===== src/rtl/mul_issue_ctrl.sv =====
// Issue controller for a multi-cycle multiplier: accepts one op from decode, pulses start,
// waits for the unit's valid and hands the result to writeback, with flush and timeout handling.
module mul_issue_ctrl #(
  parameter int unsigned TAG_W   = 5,
  parameter int unsigned TIMEOUT = 15
) (
  input  logic             clk,
  input  logic             rst,
  input  logic             id_valid,
  output logic             id_ready,
  input  logic             id_op,
  input  logic [31:0]      id_a,
  input  logic [31:0]      id_b,
  input  logic [TAG_W-1:0] id_rd,
  input  logic             flush,
  output logic             mul_start,
  output logic             mul_op,
  output logic [31:0]      mul_a,
  output logic [31:0]      mul_b,
  input  logic             mul_valid,
  input  logic [31:0]      mul_result,
  output logic             wb_valid,
  output logic [TAG_W-1:0] wb_rd,
  output logic [31:0]      wb_data,
  input  logic             wb_ready,
  output logic             stall,
  output logic             err_timeout
);

  typedef enum logic [2:0] {IDLE, ISSUE, WAIT, HOLD, DRAIN} state_t;

  localparam logic [7:0] CNT_LAST = 8'(TIMEOUT - 1);

  state_t             state_q, state_d;
  logic [7:0]         cnt_q, cnt_d;
  logic               err_q, err_d;
  logic               op_q;
  logic [31:0]        a_q, b_q, data_q;
  logic [TAG_W-1:0]   rd_q;
  logic               accept, capture;

  assign id_ready    = (state_q == IDLE) && !flush;
  assign stall       = id_valid && !id_ready;
  assign accept      = id_valid && id_ready;
  assign mul_start   = (state_q == ISSUE);
  assign wb_valid    = (state_q == HOLD);
  assign mul_op      = op_q;
  assign mul_a       = a_q;
  assign mul_b       = b_q;
  assign wb_rd       = rd_q;
  assign wb_data     = data_q;
  assign err_timeout = err_q;

  always_comb begin
    state_d = state_q;
    cnt_d   = cnt_q;
    err_d   = 1'b0;
    capture = 1'b0;
    case (state_q)
      IDLE:  if (accept) state_d = ISSUE;
      // The unit is committed once start fires, so a flush here must still drain it.
      ISSUE: begin
        cnt_d   = '0;
        state_d = flush ? DRAIN : WAIT;
      end
      WAIT: begin
        cnt_d = cnt_q + 8'd1;
        if (mul_valid) begin
          capture = !flush;
          state_d = flush ? IDLE : HOLD;
        end else if (cnt_q == CNT_LAST) begin
          err_d   = 1'b1;
          state_d = IDLE;
        end else if (flush) begin
          state_d = DRAIN;
        end
      end
      HOLD:  if (flush || wb_ready) state_d = IDLE;
      DRAIN: begin
        cnt_d = cnt_q + 8'd1;
        if (mul_valid) begin
          state_d = IDLE;
        end else if (cnt_q == CNT_LAST) begin
          err_d   = 1'b1;
          state_d = IDLE;
        end
      end
      default: state_d = IDLE;
    endcase
  end

  always_ff @(posedge clk or posedge rst) begin
    if (rst) begin
      state_q <= IDLE;
      cnt_q   <= '0;
      err_q   <= 1'b0;
      op_q    <= 1'b0;
      a_q     <= '0;
      b_q     <= '0;
      rd_q    <= '0;
      data_q  <= '0;
    end else begin
      state_q <= state_d;
      cnt_q   <= cnt_d;
      err_q   <= err_d;
      if (accept) begin
        op_q <= id_op;
        a_q  <= id_a;
        b_q  <= id_b;
        rd_q <= id_rd;
      end
      if (capture) data_q <= mul_result;
    end
  end

endmodule


===== config.mk =====
export PLATFORM = ihp-sg13g2
export DESIGN_NAME = mul_issue_ctrl
export DESIGN_NICKNAME = d
export VERILOG_FILES = /design/src/rtl/mul_issue_ctrl.sv
export SDC_FILE = /design/constraint.sdc
export NUM_CORES = 1
export LEC_CHECK = 0
export ABC_CLOCK_PERIOD_IN_PS = 2800
export BUFFER_PORTS_ARGS = -buffer_cell sg13g2_buf_2
export CORE_MARGIN = 20
export CORE_UTILIZATION = 43
export CTS_CLUSTER_DIAMETER = 120
export CTS_CLUSTER_SIZE = 8
export DETAILED_ROUTE_END_ITERATION = 16
export GPL_TIMING_DRIVEN = 0
export MAX_ROUTING_LAYER = Metal4
export PLACE_DENSITY = 0.74
export SLEW_MARGIN = 40
export SYNTH_ARGS = -nofsm -noshare
export SYNTH_HDL_FRONTEND = slang
export SYNTH_SLANG_ARGS = --single-unit
export TNS_END_PERCENT = 1

===== constraint.sdc =====
create_clock -name clk -period 2.8 [get_ports clk]
set_clock_uncertainty 0.15 [all_clocks]
set_input_delay 0.14 -clock clk [delete_from_list [all_inputs] [get_ports clk]]
set_output_delay 0.14 -clock clk [all_outputs]
set_load 0.02 [all_outputs]

### Word level (Yosys, flattened, before mapping)

Index checks and enable logic that the tools add are counted.
W data, S select, Z words.

* $add $sub $neg: 1
* multipliers: 0
* divide/modulo/power cells: 0
* magnitude comparators: 0
* equality and inequality tests: 9
* shifts and indexed selects: 0
* mux-type cells: 16
* bitwise operators: 0
* reduce and logical (&&, ||, !) cells: 10

Operators with widths (count)
* $mux W3: 8
* $pmux W8 S2: 1
* $pmux W3 S5: 1
* $add A8 B1 Y8 const B: 1
* $eq A8 B4 Y1 const B: 1
* $eq A3 B2 Y1 const B: 2
* $mux W1: 5
* $ne A4 B4 Y1 const B: 1
* $reduce_and A4 Y1: 1
* $eq A3 B1 Y1 const B: 1
* $eq A3 B3 Y1 const B: 1
* $logic_and A1 B1 Y1: 3
* $logic_not A3 Y1: 1
* $ne A3 B3 Y1 const B: 1
* $logic_not A1 Y1: 2
* $mux W2: 1
* $ne A2 B1 Y1 const B: 1
* $ne A2 B2 Y1 const B: 1
* $reduce_bool A2 Y1: 1
* $reduce_or A2 Y1: 1
* $logic_or A1 B1 Y1: 1

* bits in registers: 114
* bits in latches: 0
* memory bits (writable): 0
* bits in read-only memories: 0
* output and inout port bits: 107
* logic and storage cells: 44
* memories: 0

### Depth between registers and ports, before layout

Gate-level depths: netlist of run 1.

* depth after elaboration: 5
* mapped depth: 5
* gate-level depth less buffers: 4

### Least setup slack after synthesis of run 1

Ideal clock, no wire load.

* path kind: reg2reg
* start point: reg state_q[2]
* end point: reg a_q[0] (netlist: mul_a[0])
* library setup time: 119 ps
* arrival: 948 ps
* data required time: 2531 ps
* path slack: 1583 ps
* stages on the path, launching flop included: 6
* buffers on the path: 2
* clock period less this slack: 1217 ps
* cells stage by stage: dfrbpq_1 > nor4_2 > nand2_1 > buf_4 > buf_8 > mux2_1

* word-level cells in the longest chain between the ends: 3

RTL lines
* start, declared: RTL line 34 `state_t state_q, state_d;`
* start signal, assigned: RTL line 103 `state_q <= state_d;`
* $logic_not A3 Y1: RTL line 42 `assign id_ready = (state_q == IDLE) && !flush;`
* $logic_and A1 B1 Y1: RTL line 42
* named net id_ready: RTL line 10 `output logic id_ready,`
* $logic_and A1 B1 Y1: RTL line 44 `assign accept = id_valid && id_ready;`
* end signal, assigned: RTL line 108 `a_q <= id_a;`
* end, declared: RTL line 38 `logic [31:0] a_q, b_q, data_q;`

The timed path passes the listed nets, and every way through them passes these cells.
A chain may end at the register's enable or synchronous reset.

### Final worst setup path of run 1

* start point: reg state_q[2]
* end point: reg state_q[0]

* word-level cells in the longest chain between the ends: 5

RTL lines (RTL line)
* $logic_not A3 Y1: 42, 59
* $logic_and A1 B1 Y1: 42
* $logic_and A1 B1 Y1: 44
* $ne A2 B2 Y1 (no source line)
* $reduce_and A4 Y1 (no source line)

Parallel ways exist; a longest one is shown, timed or not.

==> run_results.csv, run 1 <==
group,metric,value,unit
status,status,"finished with violations",
status,violated_checks,"max-fanout violations",
route,route.layer.metal2.wl,13.6,mm
cts,clock_tree.root_cell,"sg13g2_buf_8",
timing,drv_fanout,1,
logic_synthesis,syn_warnings,1,
setup_path,critical_path_required,2890,ps
global_route,global_route.usage.total,13.7,%
timing,final-hold-violation-count,0,
timing,hold_slack,63.2,ps
final_layout,synthToLayoutAreaGrowth,66.0,%
timing,setup_slack,1090,ps
logic_synthesis,avgSynthCellArea,28.5,sq um
placed_design,placement.setup.worst_slack,1140,ps
global_route,grt_antenna_before_repair,0,
global_route,largest_net_degree_at_the_start_of_global_routing,17,
final_layout,layout-drive-gt1-share,39.3,%
route,route.metal3.wl,9.36,mm
final_layout,finish.net_count,806,
route,via_per_inst,5.57,
placed_design,place_congestion,0.754,
min_path,hold_path_class,"in -> reg",
logic_synthesis,synth-seq-area-share,66.9,%
setup_path,path_max_fanout,8,
die,ios,215,
logic_synthesis,post-synth-top-area-cell,"sg13g2_dfrbpq_1",
pwr,cellPowerDensity,567,nW/um^2
pwr,ir_drop_worst_vdd,0.00517,V
final_layout,most-common-layout-cells,"sg13g2_buf_2 (214), sg13g2_dfrbpq_1 (114), sg13g2_dlygate4sd3_1 (107)",
timing,setup_viol,0,
final_layout,fin_area,13900,sq um
global_route,grt-ovfl-total,0,
die,n_tap_cell,0,
final_layout,diodes,0,
route,vias,3956,
cts,cts_buffers,49,
timing,rsz0062_at_grt,"no",
die,floorplan.die.height,179,um
setup_path,startpoint_type,"register",
cts,max-clock-path-buffers,3,
placed_design,standard_cell_area_after_detailed_placement,10500,sq um
route,drc_errors,0,
cts,cts.sink_count,114,
timing,period_needed,1710,ps
route,detail_route.first_pass.iterations,4,
timing,timing_worst_slew_pin_value,514,ps
die,starting_density,44.2,%
setup_path,critical_path_class,"reg -> reg",
route,ant_nets,0,
cts,post_cts_resized,0,
die,dieWidth,179,um
timing,fmax,584,MHz
logic_synthesis,netlist_area,8340,sq um
route,dr.first_iter.drc_count,194,
timing,slew_violations,0,
timing,layout_worst_path_cycle_share,61.2,%
logic_synthesis,yosysTopAreaCellShare,66.9,%
setup_path,arrival,1800,ps
global_route,first_global_vias,4256,
route,wirelength,23.9,mm
die,row_count,36,
setup_path,crit_path_end_kind,"register",
die,fp.dieArea,32100,sq um
cts,cts_max_level,5,
cts,clk_transition_reported_paths,20,ps
cts,tritoncts,"built",
logic_synthesis,ys_seq_elements,114,
cts,clk-insertion-delay-late,360,ps
pwr,total_power,7.85,mW
placed_design,io_buffers,214,
global_route,wire_length_of_the_first_global_routing_pass,34.3,mm
placed_design,dpl.hpwl,15.5,mm
timing,tightest_slew_margin_relative_to_the_limit,79.5,%
die,core-area,18900,sq um
route,route.metal4.wl,979,um
pwr,leakage_dissipation,490,nW
logic_synthesis,synth.lib_cells_used.distinct,27,
run,drv_cap,0,
route,routedWlPerCell,33.6,um
logic_synthesis,syn-instance-count,293,
logic_synthesis,synth.net_count,401,
logic_synthesis,synth.top_cells.by_area,"sg13g2_dfrbpq_1 (67%), sg13g2_mux2_1 (22%), sg13g2_buf_8 (2.8%)",
final_layout,layout.cells.most_common,"sg13g2_buf_2",
final_layout,postLayoutCoreUtil,73.4,%
routing by layer:
metal	global-route usage [%]	up-vias	share of wire (%)
Metal1	-	1969	-
Metal2	26.8	1884	57
Metal3	13.6	103	39
Metal4	0.627	0	4.1
Metal5	-	-	0
final cells by class:
class	instances	area [sq um]
flip-flops and latches	114	5580
fillers	656	5030
repair buffers	354	3930
multi-input cells	162	2470
clock buffers	49	1500
plain buffers	13	265
clock inverters	14	76.2
inverters	4	21.8
stage by stage:
stage / setup TNS, ps / std cells
6_report: 0 / 710
5_1_grt: 0 / 710
4_1_cts: 0 / 710
3_5_place_dp: 0 / 540
3_3_place_gp: -34010 / 507
2_1_floorplan: 0 / 293
cell families after synthesis:
kind of cell | synth area share [%]
multiplexers | 22.2
AND/OR/NAND/NOR | 4.50
buffers and inverters | 3.44
flip-flops | 66.9
XOR/XNOR | 0.696
AO/OA/AOI/OAI | 2.24
flip-flops by register name, summed over array words and instances (netlist names):
| name | cells |
|---|---|
| mul_b | 32 |
| wb_rd | 5 |
| state_q | 3 |
| mul_op | 1 |
| mul_a | 32 |
| wb_data | 32 |
| err_timeout | 1 |
| cnt_q | 8 |
synthesized netlist by cell type (all sizes together):
| master | number |
|---|---|
| nor2 | 7 |
| or2 | 1 |
| and2 | 5 |
| a21oi | 8 |
| xor2 | 3 |
| nand3 | 4 |
| xnor2 | 1 |
| nand2 | 3 |
| nor3 | 4 |
| nand4 | 2 |
| inv | 4 |
| or4 | 1 |
| nand3b | 1 |
| o21ai | 6 |
| dfrbpq | 114 |
| buf | 13 |
| nor2b | 4 |
| a22oi | 2 |
| a21o | 3 |
| and4 | 1 |
| and3 | 1 |
| nor4 | 3 |
| mux2 | 102 |
power by group:
| part | total, mW | switching, mW | internal (mW) |
|---|---|---|---|
| registers | 3.56 | 0.311 | 3.25 |
| clock network | 2.38 | 0.673 | 1.70 |
| logic | 1.91 | 0.959 | 0.948 |
| total | 7.85 | 1.94 | 5.90 |
critical path: stages (launching register included):
cell and delay, ps:
sg13g2_dfrbpq_1 240, sg13g2_nor4_2 220, sg13g2_nand2_1 90, sg13g2_buf_4 150
sg13g2_buf_8 100, sg13g2_buf_1 180, sg13g2_o21ai_1 70, sg13g2_dlygate4sd3_1 380
final timing paths:
kind / end / slack, ps / start / cells past startpoint
setup / recovery: state_q[0] / 1090 / state_q[2] / 7
max in group asynchronous: mul_a[31] / 1920 / rst / 5
hold / removal: wb_rd[3] / 60 / id_valid / 4
min in group asynchronous: mul_a[7] / 130 / rst / 4
hold reg to reg: cnt_q[2] / 160 / cnt_q[2] / 2
setup reg to reg: state_q[0] / 1090 / state_q[2] / 7
repair_timing:
item	CTS	global route
hold buffers	107	0
endpoints found under the hold margin	106	0
setup buffers	0	0
No activity file was read; power rests on OpenSTA's default activity.
==> run 2, diff against run 1 <==
--- a/config.mk
+++ b/config.mk
@@ -5,7 +5,7 @@
 export SDC_FILE = /design/constraint.sdc
 export NUM_CORES = 1
 export LEC_CHECK = 0
-export ABC_CLOCK_PERIOD_IN_PS = 2800
+export ABC_CLOCK_PERIOD_IN_PS = 1800
 export BUFFER_PORTS_ARGS = -buffer_cell sg13g2_buf_2
 export CORE_MARGIN = 20
 export CORE_UTILIZATION = 43
==> constraint.sdc (replaced) <==
create_clock -name clk -period 1.8 [get_ports clk]
set_clock_uncertainty 0.15 [all_clocks]
set_input_delay 0.09 -clock clk [delete_from_list [all_inputs] [get_ports clk]]
set_output_delay 0.09 -clock clk [all_outputs]
set_load 0.02 [all_outputs]
==> run 2 against run 1 <==
The flow still finishes with violations (max-fanout violations). Design area rose by 0.77%. Utilization rose by 0.57 points. Sequential power rose by 56%. Highest routed layer unchanged. Global-route usage rose by 0.39 points. Setup slack got worse by 970 ps. Combinational power rose by 58%. Die area did not move. Largest cell class unchanged.
==> run_results.csv, run 2 (synthesis results as in run 1) <==
group,metric,value,unit
status,status,"finished with violations",
status,violated_checks,"max-fanout violations",
final_layout,diodes,0,
final_layout,final-instance-count-excl-fill,717,
cts,clk-insertion-delay-late,360,ps
min_path,hold_path_class,"in -> reg",
setup_path,path_max_fanout,8,
route,wirelength,24.5,mm
min_path,hold_path_depth,5,
timing,drv_fanout,1,
global_route,largest_net_degree_at_the_start_of_global_routing,17,
final_layout,most-common-layout-cells,"sg13g2_buf_2 (215), sg13g2_dfrbpq_1 (114), sg13g2_dlygate4sd3_1 (111)",
cts,cts.sink_count,114,
run,drv_cap,0,
final_layout,synthToLayoutAreaGrowth,67.3,%
timing,setup_viol,0,
placed_design,placedCellCount,540,
cts,clock_tree.root_cell,"sg13g2_buf_8",
placed_design,io_buffers,214,
setup_path,critical_path_class,"reg -> reg",
timing,slew_violations,0,
route,ant_nets,0,
route,dr.first_iter.drc_count,257,
cts,max-clock-path-buffers,3,
die,floorplan.die.height,179,um
cts,clk_transition_reported_paths,30,ps
cts,tritoncts,"built",
setup_path,arrival,1780,ps
global_route,grt-ovfl-total,0,
timing,timing_worst_slew_pin_value,315,ps
die,row_count,36,
die,core-area,18900,sq um
setup_path,critical_path_required,1890,ps
die,ios,215,
cts,cts_buffers,49,
timing,period_needed,1690,ps
timing,fin_tns_setup,0,ps
route,detail_route.first_pass.iterations,4,
die,fp.dieArea,32100,sq um
timing,tightest_slew_margin_relative_to_the_limit,87.4,%
die,starting_density,44.2,%
timing,rsz0062_at_grt,"no",
global_route,grt_antenna_before_repair,0,
setup_path,crit_path_end_kind,"register",
timing,fmax,592,MHz
final_layout,final.fill_count,691,
pwr,ir_drop_worst_vdd,0.00764,V
route,vias,4068,
global_route,wire_length_of_the_first_global_routing_pass,35.1,mm
die,n_tap_cell,0,
die,dieWidth,179,um
timing,layout_worst_path_cycle_share,93.8,%
global_route,global_route.usage.total,14.0,%
global_route,first_global_vias,4398,
route,routedWlPerCell,34.2,um
final_layout,layout-drive-gt1-share,39.3,%
setup_path,worstRegToRegCells,7,
placed_design,dpl.hpwl,15.7,mm
timing,final-hold-violation-count,0,
pwr,leakage_dissipation,478,nW
route,via_per_inst,5.67,
placed_design,place_congestion,0.718,
final_layout,regArea,5580,sq um
final_layout,layout.cells.most_common,"sg13g2_buf_2",
pwr,total_power,12.3,mW
final_layout,combined_area_of_the_multi_input_logic_cells,2470,sq um
cts,cts_max_level,5,
route,drc_errors,0,
setup_path,startpoint_type,"register",
pwr,cellPowerDensity,881,nW/um^2
final_layout,finish.net_count,813,
-- run 2: cell types whose count changed in the layout (fill, tap and decap cells not counted) --
| cell | before | now |
|---|---|---|
| sg13g2_buf_2 | 214 | 215 |
| sg13g2_buf_8 | 43 | 44 |
| sg13g2_dlygate4sd3_1 | 107 | 111 |
| sg13g2_buf_1 | 35 | 36 |
| sg13g2_inv_1 | 18 | 17 |
| sg13g2_inv_2 | 0 | 1 |
-- run 2: critical path: stages, from the launching register on --
cell and delay [ps]:
sg13g2_dfrbpq_1 250, sg13g2_nor4_2 230, sg13g2_nand2_1 100, sg13g2_buf_4 140
sg13g2_buf_8 100, sg13g2_buf_1 160, sg13g2_o21ai_1 70, sg13g2_dlygate4sd3_1 370
-- run 2: metrics by stage --
| stage | hold WS [ps] | instance area (sq um) | setup WS (ps) | util (%) |
|---|---|---|---|---|
| global placement | 118 | 10300 | -75.0 | 54.5 |
| detailed placement | 125 | 10500 | 25.3 | 55.8 |
| CTS | 50.5 | 13900 | 57.3 | 73.7 |
| finish | 68.4 | 14000 | 112 | 73.9 |
| global route | 50.2 | 14000 | 22.3 | 73.9 |
| floorplan | 1.44 | 8340 | 353 | - |
-- run 2: metal layers --
layer / part of all wire, % / GRT usage, % / vias up / wire (um)
Metal5: 0 / - / - / 0
Metal4: 3.6 / 0.385 / 0 / 875
Metal3: 39 / 14.0 / 111 / 9580
Metal2: 57 / 27.8 / 1976 / 14000
Metal1: - / - / 1981 / -
-- run 2: what timing repair did --
action,4_1_cts,5_1_grt
endpoints found under the hold margin,107,0
resized for setup,0,0
hold buffers,111,0
setup buffers,0,3
setup endpoints to repair,0,8
-- run 2: final cells by class --
| cell class | instances | share of cell area (%) |
|---|---|---|
| inverters | 4 | 0.169 |
| repair buffers | 361 | 28.9 |
| plain buffers | 13 | 1.90 |
| multi-input cells | 162 | 17.7 |
| clock inverters | 14 | 0.546 |
| clock buffers | 49 | 10.8 |
| flip-flops and latches | 114 | 40.0 |
-- run 2: worst paths after layout --
path | startpoint | to | slack, ps
max | state_q[2] | state_q[0] | 110
min | id_valid | mul_b[27] | 70
max reg2reg | state_q[2] | state_q[0] | 110
min reg2reg | mul_b[19] | mul_b[19] | 160
max in group asynchronous | rst | wb_data[26] | 580
min in group asynchronous | rst | mul_a[21] | 340
-- run 2: power by group --
group | switching, mW | internal (mW)
registers | 0.491 | 5.06
clock network | 1.07 | 2.65
logic | 1.51 | 1.51
total | 3.07 | 9.22
==> run 3, diff against run 2 <==
--- a/config.mk
+++ b/config.mk
@@ -5,7 +5,7 @@
 export SDC_FILE = /design/constraint.sdc
 export NUM_CORES = 1
 export LEC_CHECK = 0
-export ABC_CLOCK_PERIOD_IN_PS = 1800
+export ABC_CLOCK_PERIOD_IN_PS = 2100
 export BUFFER_PORTS_ARGS = -buffer_cell sg13g2_buf_2
 export CORE_MARGIN = 20
 export CORE_UTILIZATION = 43
==> constraint.sdc (replaced) <==
create_clock -name clk -period 2.1 [get_ports clk]
set_clock_uncertainty 0.15 [all_clocks]
set_input_delay 0.105 -clock clk [delete_from_list [all_inputs] [get_ports clk]]
set_output_delay 0.105 -clock clk [all_outputs]
set_load 0.02 [all_outputs]
==> run 3 against run 2 <==
The run still ends with max-fanout violations unresolved. Via count down 1.2%. Register-to-register slack better by 290 ps. Critical path depth down 2. Die area did not move. Clock power down 14%. Non-clock buffer count down 3. Utilization is 0.21 points lower. Critical endpoint is now wb_data[18]. Highest routed layer unchanged.
==> run_results.csv, run 3 (synthesis results as in run 1) <==
group,metric,value,unit
timing,layout_worst_path_cycle_share,80.9,%
route,route.metal4.wl,812,um
pwr,sequentialPowerShare,45.2,%
route,route.layer.metal2.wl,14.1,mm
global_route,largest_net_degree_at_the_start_of_global_routing,17,
timing,final-hold-violation-count,0,
pwr,internal_power,7.89,mW
cts,max-clock-path-buffers,3,
final_layout,synthToLayoutAreaGrowth,66.8,%
setup_path,critical_path_class,"reg -> reg",
timing,setup_slack,401,ps
timing,hold_slack,148,ps
pwr,total_power,10.5,mW
final_layout,layout-drive-gt1-share,39.2,%
setup_path,crit_path_end_kind,"register",
run,drv_cap,0,
timing,rsz0062_at_grt,"no",
cts,cts_post_setup_buffers_inserted,0,
die,core-area,18900,sq um
die,ios,215,
setup_path,arrival,1780,ps
min_path,hold_path_depth,3,
die,floorplan.die.height,179,um
pwr,share_clk_of_total_power,30.3,%
route,ant_nets,0,
timing,slew_violations,0,
timing,setup_viol,0,
timing,tightest_slew_margin_relative_to_the_limit,80.8,%
route,route.metal3.wl,9.49,mm
die,fp.dieArea,32100,sq um
cts,clk-insertion-delay-late,360,ps
route,drc_errors,0,
setup_path,critical_path_required,2180,ps
final_layout,final.fill_count,689,
final_layout,most-common-layout-cells,"sg13g2_buf_2 (214), sg13g2_dfrbpq_1 (114), sg13g2_dlygate4sd3_1 (111)",
pwr,switching_share,25.0,%
die,n_tap_cell,0,
placed_design,placement.setup.worst_slack,325,ps
die,dieWidth,179,um
pwr,cellPowerDensity,756,nW/um^2
placed_design,standard_cell_area_after_detailed_placement,10500,sq um
route,vias,4020,
route,routedWlPerCell,34.2,um
timing,fmax,589,MHz
status,status,"finished with violations",
route,detail_route.first_pass.iterations,4,
route,wirelength,24.5,mm
placed_design,place_congestion,0.718,
placed_design,io_buffers,214,
global_route,grt_antenna_before_repair,0,
min_path,hold_path_class,"in -> reg",
pwr,combPwrFrac,24.5,%
cts,cts_buffers,49,
global_route,wire_length_of_the_first_global_routing_pass,35.1,mm
setup_path,path_max_fanout,8,
pwr,ir_drop_worst_vdd,0.00650,V
cts,cts.sink_count,114,
pwr,leakage_dissipation,481,nW
final_layout,layout.cells.most_common,"sg13g2_buf_2",
timing,period_needed,1700,ps
pwr,p_switching,2.63,mW
global_route,first_global_vias,4412,
timing,drv_fanout,1,
timing,timing_worst_slew_pin_value,481,ps
placed_design,dpl.hpwl,15.7,mm
setup_path,worstRegToRegCells,5,
final_layout,fin_area,13900,sq um
cts,tritoncts,"built",
final_layout,finish.net_count,810,
setup_path,startpoint_type,"register",
cts,clk_transition_reported_paths,20,ps
route,via_per_inst,5.63,
die,starting_density,44.2,%
final_layout,diodes,0,
status,violated_checks,"max-fanout violations",
global_route,global_route.usage.total,14.0,%
cts,clock_tree.root_cell,"sg13g2_buf_8",
cts,cts_max_level,5,
global_route,grt-ovfl-total,0,
route,dr.first_iter.drc_count,210,
timing,fin_tns_setup,0,ps
die,row_count,36,
==> run 3: cell count changes in the layout (fill, tap and decap cells not counted), sizes merged <==
cell,delta
buf,-3
==> run 3: worst paths after layout <==
check,start,to,slack (ps)
max,state_q[1],wb_data[18],400
min,mul_result[29],wb_data[29],150
max reg2reg,state_q[1],wb_data[18],400
min reg2reg,mul_b[19],mul_b[19],160
max in group asynchronous,rst,mul_b[16],890
min in group asynchronous,rst,mul_a[21],340
==> run 3: routing by layer <==
metal   global-route usage (%)  vias to the layer above  part of all wire (%)
Metal1                       -                     1976                     -
Metal2                    27.5                     1947                    58
Metal3                    14.0                       97                    39
Metal4                   0.513                        0                   3.3
Metal5                       -                        -                     0
==> run 3: worst max-delay path: stages (launching register included) <==
cell,delay (ps)
sg13g2_dfrbpq_1,270
sg13g2_nand2_2,80
sg13g2_nor4_2,380
sg13g2_buf_8,190
sg13g2_buf_1,270
sg13g2_mux2_1,230
==> run 3: power groups by stage <==
stage                     registers (mW)  logic [mW]  clock network [mW]
after CTS                           4.72        2.55                3.18
after global routing                4.83        2.73                3.34
after floorplan                     5.20       0.777                   0
after global placement              4.70        2.33                   0
final                               4.76        2.58                3.19
after detailed placement            4.71        2.39                   0
==> run 3: area by class of cell <==
| class | instances | area, sq um | share of cell area, % |
|---|---|---|---|
| Clock inverter | 14 | 76.2 | 0.548 |
| Inverter | 4 | 23.6 | 0.169 |
| Clock buffer | 49 | 1500 | 10.8 |
| Multi-Input combinational cell | 162 | 2470 | 17.8 |
| Sequential cell | 114 | 5580 | 40.1 |
| Buffer | 13 | 265 | 1.90 |
| Timing Repair Buffer | 358 | 3990 | 28.7 |
==> run 3: repair_timing <==
| action | 4_1_cts | 5_1_grt |
|---|---|---|
| hold endpoints to repair | 107 | 1 |
| resized for setup | 0 | 0 |
| hold buffers | 110 | 1 |
==> run 3: per-stage QoR <==
step                      instances  util, %
after detailed placement        540     55.8
after CTS                       713     73.6
after global placement          507     54.5
final                           714     73.7
after floorplan                 293        -
after global routing            714     73.7
